### src/rtl/ts_cc_monitor_pkg.sv
// Shared constants, FSM encoding and table entry layout for the TS continuity monitor.
package ts_cc_monitor_pkg;

    localparam logic [7:0]  SYNC_BYTE = 8'h47;
    localparam logic [7:0]  PKT_LEN   = 8'd188;
    localparam logic [7:0]  PKT_LAST  = PKT_LEN - 8'd1;
    localparam logic [12:0] NULL_PID  = 13'h1FFF;

    localparam logic [1:0] AFC_RESERVED      = 2'b00;
    localparam logic [1:0] AFC_PAYLOAD       = 2'b01;
    localparam logic [1:0] AFC_ADAPT         = 2'b10;
    localparam logic [1:0] AFC_ADAPT_PAYLOAD = 2'b11;

    typedef enum logic [2:0] {
        ST_HUNT = 3'd0,
        ST_H1   = 3'd1,
        ST_H2   = 3'd2,
        ST_H3   = 3'd3,
        ST_BODY = 3'd4
    } state_t;

    typedef struct packed {
        logic        valid;
        logic [12:0] pid;
        logic [3:0]  cc;
        logic        dup;
    } pid_entry_t;

    function automatic logic has_payload(input logic [1:0] afc);
        logic r;
        case (afc)
            AFC_PAYLOAD, AFC_ADAPT_PAYLOAD: r = 1'b1;
            AFC_RESERVED, AFC_ADAPT:        r = 1'b0;
            default:                        r = 1'b0;
        endcase
        return r;
    endfunction

endpackage

### src/rtl/ts_pid_table.sv
// Per-PID continuity-counter table: combinational lookup/check, registered update.
module ts_pid_table
    import ts_cc_monitor_pkg::*;
#(
    parameter int TABLE_DEPTH = 8
) (
    input  logic        clk,
    input  logic        rst,
    input  logic        check_en,
    input  logic [12:0] pid,
    input  logic [3:0]  cc,
    input  logic [1:0]  afc,
    output logic        cc_mismatch,
    output logic        full
);

    localparam int IW = (TABLE_DEPTH > 1) ? $clog2(TABLE_DEPTH) : 1;

    pid_entry_t             table_r [TABLE_DEPTH];
    pid_entry_t             stored_s;
    logic                   hit_s;
    logic                   free_s;
    logic [IW-1:0]          hit_idx_s;
    logic [IW-1:0]          free_idx_s;
    logic [TABLE_DEPTH-1:0] valid_vec_s;
    logic [3:0]             cc_inc_s;
    logic                   mismatch_s;
    logic                   dup_next_s;

    // Lowest-index matching entry and lowest-index free entry.
    always_comb begin
        hit_s       = 1'b0;
        free_s      = 1'b0;
        hit_idx_s   = '0;
        free_idx_s  = '0;
        valid_vec_s = '0;
        for (int i = 0; i < TABLE_DEPTH; i++) begin
            valid_vec_s[i] = table_r[i].valid;
            hit_idx_s  = (table_r[i].valid && table_r[i].pid == pid && !hit_s) ? IW'(i) : hit_idx_s;
            hit_s      = hit_s | (table_r[i].valid && table_r[i].pid == pid);
            free_idx_s = (!table_r[i].valid && !free_s) ? IW'(i) : free_idx_s;
            free_s     = free_s | !table_r[i].valid;
        end
    end

    assign stored_s = table_r[hit_idx_s];
    assign cc_inc_s = stored_s.cc + 4'd1;

    // Continuity rule: one repeat of the last CC is tolerated when payload is present.
    always_comb begin
        mismatch_s = 1'b0;
        dup_next_s = 1'b0;
        if (has_payload(afc)) begin
            if (cc == cc_inc_s) begin
                mismatch_s = 1'b0;
                dup_next_s = 1'b0;
            end else if (cc == stored_s.cc) begin
                mismatch_s = stored_s.dup;
                dup_next_s = 1'b1;
            end else begin
                mismatch_s = 1'b1;
                dup_next_s = 1'b0;
            end
        end else begin
            mismatch_s = (cc != stored_s.cc);
            dup_next_s = 1'b0;
        end
    end

    assign cc_mismatch = check_en && hit_s && mismatch_s;
    assign full        = &valid_vec_s;

    // Table update: refresh on hit, allocate on miss while space remains.
    always_ff @(posedge clk or posedge rst) begin
        if (rst) begin
            for (int i = 0; i < TABLE_DEPTH; i++) begin
                table_r[i] <= '0;
            end
        end else if (check_en && hit_s) begin
            table_r[hit_idx_s] <= '{valid: 1'b1, pid: pid, cc: cc, dup: dup_next_s};
        end else if (check_en && free_s) begin
            table_r[free_idx_s] <= '{valid: 1'b1, pid: pid, cc: cc, dup: 1'b0};
        end
    end

endmodule

### src/rtl/ts_cc_monitor.sv
// MPEG-TS packet framer with per-PID continuity-counter checking.
module ts_cc_monitor
    import ts_cc_monitor_pkg::*;
#(
    parameter int TABLE_DEPTH = 8
) (
    input  logic        clk,
    input  logic        rst,
    input  logic [7:0]  byte_in,
    input  logic        byte_valid,
    input  logic        sync_locked,
    output logic [7:0]  byte_out,
    output logic        byte_out_valid,
    output logic        pkt_sop,
    output logic        pkt_eop,
    output logic [12:0] pid,
    output logic        hdr_valid,
    output logic        tei_err,
    output logic        cc_err,
    output logic        sync_loss,
    output logic        table_full,
    output logic [15:0] cc_err_count,
    output logic [31:0] pkt_count
);

    state_t      state_r;
    state_t      state_next_s;
    logic [7:0]  idx_r;
    logic [7:0]  idx_next_s;
    logic        tei_cap_r;
    logic [4:0]  pid_hi_r;
    logic [7:0]  pid_lo_r;
    logic        in_frame_s;
    logic        sop_s;
    logic        eop_s;
    logic        hdr_accept_s;
    logic        loss_s;
    logic [12:0] hdr_pid_s;
    logic        check_en_s;
    logic        mismatch_s;
    logic        full_s;

    assign hdr_pid_s  = {pid_hi_r, pid_lo_r};
    assign check_en_s = hdr_accept_s && !tei_cap_r && (hdr_pid_s != NULL_PID);

    // Framing next-state; idx_r is the index the next accepted byte will carry.
    always_comb begin
        state_next_s = state_r;
        idx_next_s   = idx_r;
        in_frame_s   = 1'b0;
        sop_s        = 1'b0;
        eop_s        = 1'b0;
        hdr_accept_s = 1'b0;
        loss_s       = 1'b0;
        if (!sync_locked) begin
            state_next_s = ST_HUNT;
            idx_next_s   = 8'd0;
        end else if (byte_valid) begin
            case (state_r)
                ST_HUNT: begin
                    if (byte_in == SYNC_BYTE) begin
                        state_next_s = ST_H1;
                        idx_next_s   = 8'd1;
                        in_frame_s   = 1'b1;
                        sop_s        = 1'b1;
                    end else begin
                        state_next_s = ST_HUNT;
                        idx_next_s   = 8'd0;
                    end
                end
                ST_H1: begin
                    state_next_s = ST_H2;
                    idx_next_s   = 8'd2;
                    in_frame_s   = 1'b1;
                end
                ST_H2: begin
                    state_next_s = ST_H3;
                    idx_next_s   = 8'd3;
                    in_frame_s   = 1'b1;
                end
                ST_H3: begin
                    state_next_s = ST_BODY;
                    idx_next_s   = 8'd4;
                    in_frame_s   = 1'b1;
                    hdr_accept_s = 1'b1;
                end
                ST_BODY: begin
                    if (idx_r == 8'd0) begin
                        if (byte_in == SYNC_BYTE) begin
                            state_next_s = ST_H1;
                            idx_next_s   = 8'd1;
                            in_frame_s   = 1'b1;
                            sop_s        = 1'b1;
                        end else begin
                            state_next_s = ST_HUNT;
                            idx_next_s   = 8'd0;
                            loss_s       = 1'b1;
                        end
                    end else if (idx_r == PKT_LAST) begin
                        idx_next_s = 8'd0;
                        in_frame_s = 1'b1;
                        eop_s      = 1'b1;
                    end else begin
                        idx_next_s = idx_r + 8'd1;
                        in_frame_s = 1'b1;
                    end
                end
                default: begin
                    state_next_s = ST_HUNT;
                    idx_next_s   = 8'd0;
                end
            endcase
        end else begin
            state_next_s = state_r;
            idx_next_s   = idx_r;
        end
    end

    // FSM and byte-index registers.
    always_ff @(posedge clk or posedge rst) begin
        if (rst) begin
            state_r <= ST_HUNT;
            idx_r   <= 8'd0;
        end else begin
            state_r <= state_next_s;
            idx_r   <= idx_next_s;
        end
    end

    // Header field capture for bytes 1 and 2.
    always_ff @(posedge clk or posedge rst) begin
        if (rst) begin
            tei_cap_r <= 1'b0;
            pid_hi_r  <= 5'd0;
            pid_lo_r  <= 8'd0;
        end else if (byte_valid && sync_locked && state_r == ST_H1) begin
            tei_cap_r <= byte_in[7];
            pid_hi_r  <= byte_in[4:0];
        end else if (byte_valid && sync_locked && state_r == ST_H2) begin
            pid_lo_r <= byte_in;
        end
    end

    ts_pid_table #(
        .TABLE_DEPTH (TABLE_DEPTH)
    ) u_pid_table (
        .clk         (clk),
        .rst         (rst),
        .check_en    (check_en_s),
        .pid         (hdr_pid_s),
        .cc          (byte_in[3:0]),
        .afc         (byte_in[5:4]),
        .cc_mismatch (mismatch_s),
        .full        (full_s)
    );

    // Registered outputs and statistics counters.
    always_ff @(posedge clk or posedge rst) begin
        if (rst) begin
            byte_out       <= 8'd0;
            byte_out_valid <= 1'b0;
            pkt_sop        <= 1'b0;
            pkt_eop        <= 1'b0;
            pid            <= 13'd0;
            hdr_valid      <= 1'b0;
            tei_err        <= 1'b0;
            cc_err         <= 1'b0;
            sync_loss      <= 1'b0;
            table_full     <= 1'b0;
            cc_err_count   <= 16'd0;
            pkt_count      <= 32'd0;
        end else begin
            byte_out       <= byte_in;
            byte_out_valid <= in_frame_s;
            pkt_sop        <= sop_s;
            pkt_eop        <= eop_s;
            hdr_valid      <= hdr_accept_s;
            sync_loss      <= loss_s;
            cc_err         <= hdr_accept_s && mismatch_s;
            table_full     <= full_s;
            if (hdr_accept_s) begin
                pid     <= hdr_pid_s;
                tei_err <= tei_cap_r;
            end
            if (hdr_accept_s && mismatch_s && cc_err_count != 16'hFFFF) begin
                cc_err_count <= cc_err_count + 16'd1;
            end
            if (eop_s) begin
                pkt_count <= pkt_count + 32'd1;
            end
        end
    end

endmodule

### config.mk
export PLATFORM = asap7
export DESIGN_NAME = ts_cc_monitor
export DESIGN_NICKNAME = d
export VERILOG_FILES = /design/src/rtl/ts_cc_monitor_pkg.sv /design/src/rtl/ts_pid_table.sv /design/src/rtl/ts_cc_monitor.sv
export SDC_FILE = /design/constraint.sdc
export NUM_CORES = 1
export LEC_CHECK = 0
export ABC_AREA = 1
export BUFFER_PORTS_ARGS = -buffer_cell BUFx2_ASAP7_75t_R
export CORE_UTILIZATION = 62
export CORNER = BC
export DETAILED_ROUTE_END_ITERATION = 7
export GPL_TIMING_DRIVEN = 0
export PLACE_DENSITY = 0.83
export SYNTH_ARGS = -nofsm -noshare
export SYNTH_HDL_FRONTEND = slang
export SYNTH_SLANG_ARGS = --single-unit
### constraint.sdc
# times in ps, capacitances in fF
create_clock -name clk -period 575 [get_ports clk]
set_input_delay 57.5 -clock clk [delete_from_list [all_inputs] [get_ports clk]]
set_output_delay 57.5 -clock clk [all_outputs]
set_load 2 [all_outputs]
==> results of run 1 <==
==> placed cells by master, fill, tap and decap left out, types with 10 or more instances in the layout <==
cell type / n
DFFASRHQNx1: 254
NAND2x1: 146
NAND2x2: 16
AO21x1: 196
AOI21x1: 40
XOR2x2: 68
BUFx6f: 13
INVx1: 206
OA21x2: 14
AND3x1: 59
AND4x1: 19
BUFx2: 173
NAND3x1: 17
AOI22x1: 10
BUFx8: 35
XNOR2x2: 32
NOR2x2: 10
TIEHIx1: 254
AND2x2: 46
OAI21x1: 53
NOR2x1: 270
==> cells in the mapped netlist (all sizes together) <==
cell type	instances	area (um2)
AO32	9	1.05
TIEHI	1	0.0437
AND4	19	1.94
OR2	9	0.787
AO22	9	1.18
NOR2	280	25.1
OAI22	5	0.729
AND3	60	5.37
BUF	79	7.67
OR5	7	0.816
OR4	9	0.919
XNOR2	38	6.18
AOI22	10	1.46
NAND3	25	5.06
OA211	3	0.350
AND5	5	0.583
OA21	14	1.43
AOI21	40	4.67
OAI21	53	6.18
INV	220	9.94
NOR3	5	0.802
AND2	46	4.02
AO21	197	17.2
XOR2	72	11.6
NAND2	162	15.1
AOI211	3	0.525
DFFASRHQN	254	96.3
==> sequential cells by signal (all words and copies together), names as in the netlist <==
| signal | count |
|---|---|
| table_full | 1 |
| byte_out | 8 |
| byte_out_valid | 1 |
| tei_err | 1 |
| pid_hi_r | 5 |
| hdr_valid | 1 |
| pkt_count | 32 |
| pkt_sop | 1 |
| idx_r | 8 |
| pid | 13 |
| u_pid_table.table_r | 152 |
| cc_err | 1 |
| pid_lo_r | 8 |
| tei_cap_r | 1 |
| state_r | 3 |
| cc_err_count | 16 |
| sync_loss | 1 |
| pkt_eop | 1 |
==> final cells by class <==
type | instances | area (um2)
Sequential cell | 254 | 96.3
Inverter | 220 | 9.97
Clock inverter | 1 | 0.0729
Buffer | 79 | 7.67
Multi-Input combinational cell | 1080 | 113
Fill cell | 1828 | 100
Tap cell | 140 | 4.08
Clock buffer | 54 | 8.60
Timing Repair Buffer | 111 | 9.33
Tie cell | 254 | 11.1
==> routing by layer <==
| metal | part of all wire, % | track usage [%] | up-vias |
|---|---|---|---|
| M7 | 0.12 | 0.150 | - |
| M4 | 13 | 2.69 | 153 |
| M3 | 50 | 27.7 | 1230 |
| M6 | 0.24 | 0.321 | 4 |
| M2 | 33 | 31.6 | 8727 |
| M5 | 2.7 | 2.62 | 4 |
| M1 | - | - | 5714 |
==> critical path, delay by kind of cell (launching register included) <==
kind,cells,cell delay (ps)
simple gates,12,199
flops,1,53
xor+xnor,1,31
compound gates,4,90
buf+inv,4,102
==> where the power goes <==
group | leakage [nW] | internal (mW) | switching, mW
combinational | 118 | 0.0210 | 0.0540
sequential | 30.4 | 0.501 | 0.000970
clock | 7.45 | 0.382 | 0.243
total | 156 | 0.905 | 0.298
==> logic make-up (layout without fill, tap and decap cells) <==
logic type             after synthesis  after routing  synth area share [%]
AO/OA/AOI/OAI                      343            343                  15.3
buffers and inverters              299            465                  7.76
AND/OR/NAND/NOR                    627            627                  26.6
XOR/XNOR                           110            110                  7.84
other                                1            254                0.0193
flip-flops                         254            254                  42.4
==> metrics by stage <==
step	cell area, um2	setup WS, ps	setup TNS, ps	std cells	utilization [%]
final	260	61.3	0	2193	72.2
after floorplan	238	34.1	0	1887	-
after CTS	260	69.9	0	2193	72.2
after global routing	260	48.1	0	2193	72.2
after detailed placement	250	76.0	0	2120	69.5
after global placement	249	-123	-25483	2115	69.0
==> worst max path at each step <==
| stage | endpoint | cells past startpoint | slack (ps) | startpoint |
|---|---|---|---|---|
| after floorplan | byte_out[0] | 1 | 34 | rst |
| after global placement | cc_err_count[10] | 2 | -123 | rst |
| after detailed placement | cc_err_count[5] | 21 | 76 | pid_hi_r[3] |
| after CTS | cc_err_count[5] | 21 | 70 | pid_hi_r[3] |
| after global routing | cc_err_count[2] | 21 | 48 | pid_hi_r[3] |
| final | cc_err_count[3] | 21 | 61 | pid_hi_r[3] |
==> timing repair <==
action                    CTS  global route
hold buffers               18             0
hold endpoints to repair   41             0
setup buffers               0             0
==> flow_summary.json, run 1 <==
{
  "fin_total_pwr_mw": 1.20,
  "endpoint_kind": "flip-flop",
  "skew_ps": 7.78,
  "wire_per_inst_um": 2.25,
  "h-tree-depth": 1,
  "drv_slew": 0,
  "leakagePower_nw": 156,
  "area_delta_synth_final_pct": 14.6,
  "critPathKind": "reg -> reg",
  "finalCriticalPeriod_ps": 514,
  "power_density_nw_per_um2": 4620,
  "viasPerCell": 7.22,
  "dieArea_um2": 447,
  "cts_tree": "built",
  "io_buffers": 88,
  "grtUsageTotal_pct": 13.3,
  "yosysWarningCount": 1,
  "yosysUniqueCellTypes": 42,
  "num_rows": 70,
  "grt_pass1_vias": 14400,
  "die_h_um": 21.1,
  "die_x_um": 21.1,
  "yosysSeqAreaShare_pct": 42.4,
  "clk_latency_ps": 81,
  "r2r_slack_ps": 61,
  "cp.required_ps": 637,
  "status": "finished, final reports clean",
  "drv_cap": 0,
  "path_common_cell": "NOR2x1",
  "wl_m3_um": 2480,
  "crit_slowest_cell": "DFFASRHQNx1",
  "wl_m4_um": 662,
  "core_area_um2": 360,
  "regToRegStartpoint": "pid_hi_r[3]",
  "crit_arrival_ps": 575,
  "max_slew_margin_pct": 66.1,
  "setup_viol": 0,
  "drt-total-wl_um": 4930,
  "grt_overflow": 0,
  "cp_cell_sequence": "INVx2, BUFx2, AO22x1, OR4x1, NOR2x1, NAND2x1, AOI211x1, NOR2x2, INVx4, OAI21x1, NOR2x1, NOR2x1, NOR2x2, XOR2x2, NOR2x1, NAND2x1, OAI21x1, NOR2x2, BUFx12f, NAND3x2, NAND2x2",
  "ant_nets": 0,
  "start_util_pct": 63.0,
  "rr_endpoint": "cc_err_count[3]",
  "path_clk_slew_ps": 13,
  "period_share_pct": 89.3,
  "max_stage_delay_ps": 53,
  "gp_congestion": 0.608,
  "synth_area_um2": 227,
  "rsz0062_at_grt": "no",
  "worst_slew_pin_slew_ps": 108,
  "post_cts_resized": 0,
  "hold_viol_final": 0,
  "cts-buffers-inserted": 30,
  "drt_iter0_markers": 295,
  "startpoint_type": "flip-flop",
  "r2r_cells": 21,
  "fmax_mhz": 1950,
  "cts_root_buffer": "BUFx4",
  "synth_seq_cells": 254,
  "grt_max_degree": 50,
  "drc": 0,
  "min_path_type": "in -> async",
  "synth_cells": 1634,
  "vdd_drop_max_uv": 3200,
  "nets": 2042,
  "n_antenna_cell": 0,
  "num_io_pins": 89,
  "clock-sinks": 254,
  "syn_avg_cell_area_um2": 0.139,
  "hold_slack_ps": 2.74,
  "clockBufferDepth": 3,
  "num_vias": 15800,
  "drtPass1Iterations": 4,
  "dp_hpwl_um": 3590,
  "wl_m2_um": 1630,
  "drive_above_1_share_pct": 22.7,
  "worstPathMaxFanout": 10,
  "grt_first_pass_wirelength_um": 7700
}
(Power assumes the default switching activity.)
==> run 2, diff against run 1 <==
--- a/config.mk
+++ b/config.mk
@@ -7,11 +7,14 @@
 export LEC_CHECK = 0
 export ABC_AREA = 1
 export BUFFER_PORTS_ARGS = -buffer_cell BUFx2_ASAP7_75t_R
-export CORE_UTILIZATION = 62
+export CAP_MARGIN = 15
+export CORE_UTILIZATION = 63
 export CORNER = BC
 export DETAILED_ROUTE_END_ITERATION = 7
 export GPL_TIMING_DRIVEN = 0
-export PLACE_DENSITY = 0.83
+export PLACE_DENSITY = 0.94
 export SYNTH_ARGS = -nofsm -noshare
 export SYNTH_HDL_FRONTEND = slang
+export SYNTH_HIERARCHICAL = 1
+export SYNTH_MINIMUM_KEEP_SIZE = 0
 export SYNTH_SLANG_ARGS = --single-unit
==> run 2 against run 1 <==
  * Area after synthesis grew 30%
  * Critical path type unchanged
  * Clock-buffer cell count shrank 36
  * Flip-flop and latch count stayed put
  * Clock skew increased by 0.71 ps
  * Die area rose by 25%
  * First-iteration DRC count increased by 110%
  * Register-to-register slack lost 42 ps
  * Fmax shrank 7.6%
  * Via count grew 38%
  * Combinational power increased to 4.1 times the previous value
==> flow_summary.json, run 2 <==
{
  "start_util_pct": 64.0,
  "grt_max_degree": 50,
  "clock-sinks": 254,
  "synth_cells": 2329,
  "power_density_nw_per_um2": 3930,
  "critPathKind": "reg -> reg",
  "crit_arrival_ps": 606,
  "endpoint_kind": "flip-flop",
  "path_clk_slew_ps": 17,
  "path_common_cell": "OAI21x1",
  "cts-buffers-inserted": 15,
  "grt_pass1_vias": 20000,
  "leakagePower_nw": 203,
  "rsz0062_at_grt": "no",
  "p_int_mw": 0.829,
  "final_cell_mix": "NOR2x1 (448), INVx1 (310), NAND2x1 (300), DFFASRHQNx1 (254), TIEHIx1 (254)",
  "drive_above_1_share_pct": 20.1,
  "drc": 0,
  "switching_share_pct": 35.1,
  "yosys.area.top_type": "DFFASRHQNx1",
  "dp_cells": 2832,
  "place_area_um2": 318,
  "synth_seq_cells": 254,
  "drv_slew": 0,
  "startpoint_type": "flip-flop",
  "viasPerCell": 7.61,
  "rr_endpoint": "cc_err_count[11]",
  "regToRegStartpoint": "pid_hi_r[3]",
  "nets": 2719,
  "num_io_pins": 89,
  "pwr-share-comb_pct": 23.9,
  "wl_m2_um": 2050,
  "post_cts_resized": 0,
  "tns_ps": 0,
  "crit_buf_inv": 8,
  "drv_cap": 0,
  "highest_layer": "M5",
  "dp_hpwl_um": 5420,
  "max_flop_register": "u_pid_table/table_r",
  "cp.required_ps": 625,
  "ys.flop_type": "DFFASRHQNx1",
  "path_delay_family": "buffers and inverters",
  "num_vias": 21900,
  "setup_viol": 0,
  "dieArea_um2": 558,
  "max_slew_margin_pct": 60.7,
  "synth_area_um2": 295,
  "ant_nets": 0,
  "worstPathMaxFanout": 10,
  "cts_root_buffer": "BUFx8",
  "die_x_um": 23.6,
  "max_stage_delay_ps": 52,
  "largest_reg_flops": 152,
  "endpoint": "cc_err_count[11]",
  "worst_slew_pin_slew_ps": 126,
  "power.share.clock_pct": 38.5,
  "hold_viol_final": 0,
  "vdd_drop_max_uv": 2790,
  "drt-total-wl_um": 7160,
  "critPathLaunch": "pid_hi_r[3]",
  "status": "finished, final reports clean",
  "min_path_type": "in -> reg",
  "clk_latency_ps": 66,
  "area_delta_synth_final_pct": 10.4,
  "r2r_slack_ps": 19,
  "finalCriticalPeriod_ps": 556,
  "seq_power_share_pct": 37.6,
  "grtUsageTotal_pct": 15.1,
  "synth.area.top_cells": "DFFASRHQNx1 (33%), NOR2x1 (13%), NAND2x1 (8.9%)",
  "grt_first_pass_wirelength_um": 10700,
  "n_antenna_cell": 0,
  "top_regs": "u_pid_table/table_r (152), pkt_count (32), cc_err_count (16)",
  "h-tree-depth": 1,
  "layout_commonest_cell": "NOR2x1",
  "synth_top_area_share_pct": 32.7,
  "ys_async_sr_fraction_pct": 100,
  "fin_cells": 2873,
  "yosysSeqAreaShare_pct": 32.7,
  "drt_iter0_markers": 621,
  "io_buffers": 88,
  "gp_congestion": 0.649,
  "clockBufferDepth": 3,
  "cts_tree": "built",
  "drtPass1Iterations": 5,
  "wl_m3_um": 3750,
  "r2r_cells": 29,
  "crit_cells": 29,
  "num_rows": 79,
  "wire_per_inst_um": 2.49,
  "syn_avg_cell_area_um2": 0.127,
  "fin_area_um2": 325,
  "power.switching_mw": 0.448,
  "yosysUniqueCellTypes": 46,
  "fmax_mhz": 1800,
  "skew_ps": 8.50,
  "die_h_um": 23.6,
  "wl_m4_um": 1140,
  "grt_overflow": 0,
  "crit_slowest_cell": "DFFASRHQNx1",
  "yosysWarningCount": 33,
  "hold_slack_ps": 5.61,
  "post-synth-top-count-cell": "NOR2x1",
  "synth_commonest_cells": "NOR2x1 (448), INVx1 (312), NAND2x1 (300)",
  "core_area_um2": 461,
  "period_share_pct": 96.6
}
## run 2: power by group through the flow
| stage | clock network, mW | registers [mW] | logic [mW] |
|---|---|---|---|
| after floorplan | 0 | 0.498 | 0.251 |
| after global placement | 0 | 0.500 | 0.288 |
| after detailed placement | 0 | 0.493 | 0.296 |
| after CTS | 0.488 | 0.481 | 0.299 |
| after global routing | 0.508 | 0.480 | 0.312 |
| final | 0.492 | 0.480 | 0.305 |
## run 2: routing by layer
layer / track usage, % / vias up
M6: 0 / 0
M1: - / 7768
M5: 3.07 / 0
M4: 4.48 / 172
M3: 33.4 / 2180
M7: 0 / -
M2: 32.5 / 11700
## run 2: per-stage QoR
step	util, %	setup slack (ps)	power [mW]
after floorplan	-	98.6	0.748
after global placement	68.8	36.7	0.788
after detailed placement	69.1	29.1	0.789
after CTS	70.4	20.1	1.27
after global routing	70.6	9.76	1.30
final	70.6	19.3	1.28
## run 2: cells by family after synthesis
kind of cell    synth area share [%]
simple gates                    36.5
buf+inv                         9.40
compound gates                  14.3
flops                           32.7
xor+xnor                        7.13
other cells                   0.0297
## run 2: worst register-to-register path, delay by kind of cell, from the launching register on
kind	cells	stage delay [ps]
buf+inv	8	181
simple gates	10	145
compound gates	11	162
flops	1	52
## run 2: what timing repair did
action                                  CTS  global route
endpoints found under the hold margin     8             0
setup buffers                             0             8
endpoints found under the setup margin    0             1
hold buffers                              8             0
## run 2: worst min path at each step
| stage | endpoint | slack, ps | cells past startpoint | from |
|---|---|---|---|---|
| final | byte_out[6] | 6 | 2 | byte_in[6] |
| after detailed placement | pkt_count[3] | 45 | 1 | pkt_count[3] |
| after global routing | byte_out[5] | 2 | 2 | byte_in[5] |
| after CTS | byte_out[5] | 2 | 2 | byte_in[5] |
| after global placement | pkt_count[3] | 43 | 1 | pkt_count[3] |
| after floorplan | pkt_count[3] | 41 | 1 | pkt_count[3] |
## run 2: final cells by class
| class | instances | area [um2] |
|---|---|---|
| tie cells | 254 | 11.1 |
| well taps | 158 | 4.61 |
| flip-flops and latches | 254 | 96.3 |
| clock inverters | 7 | 0.685 |
| repair buffers | 109 | 9.36 |
| inverters | 339 | 15.4 |
| plain buffers | 108 | 12.4 |
| clock buffers | 18 | 4.80 |
| multi-input cells | 1626 | 171 |
| fillers | 1904 | 136 |
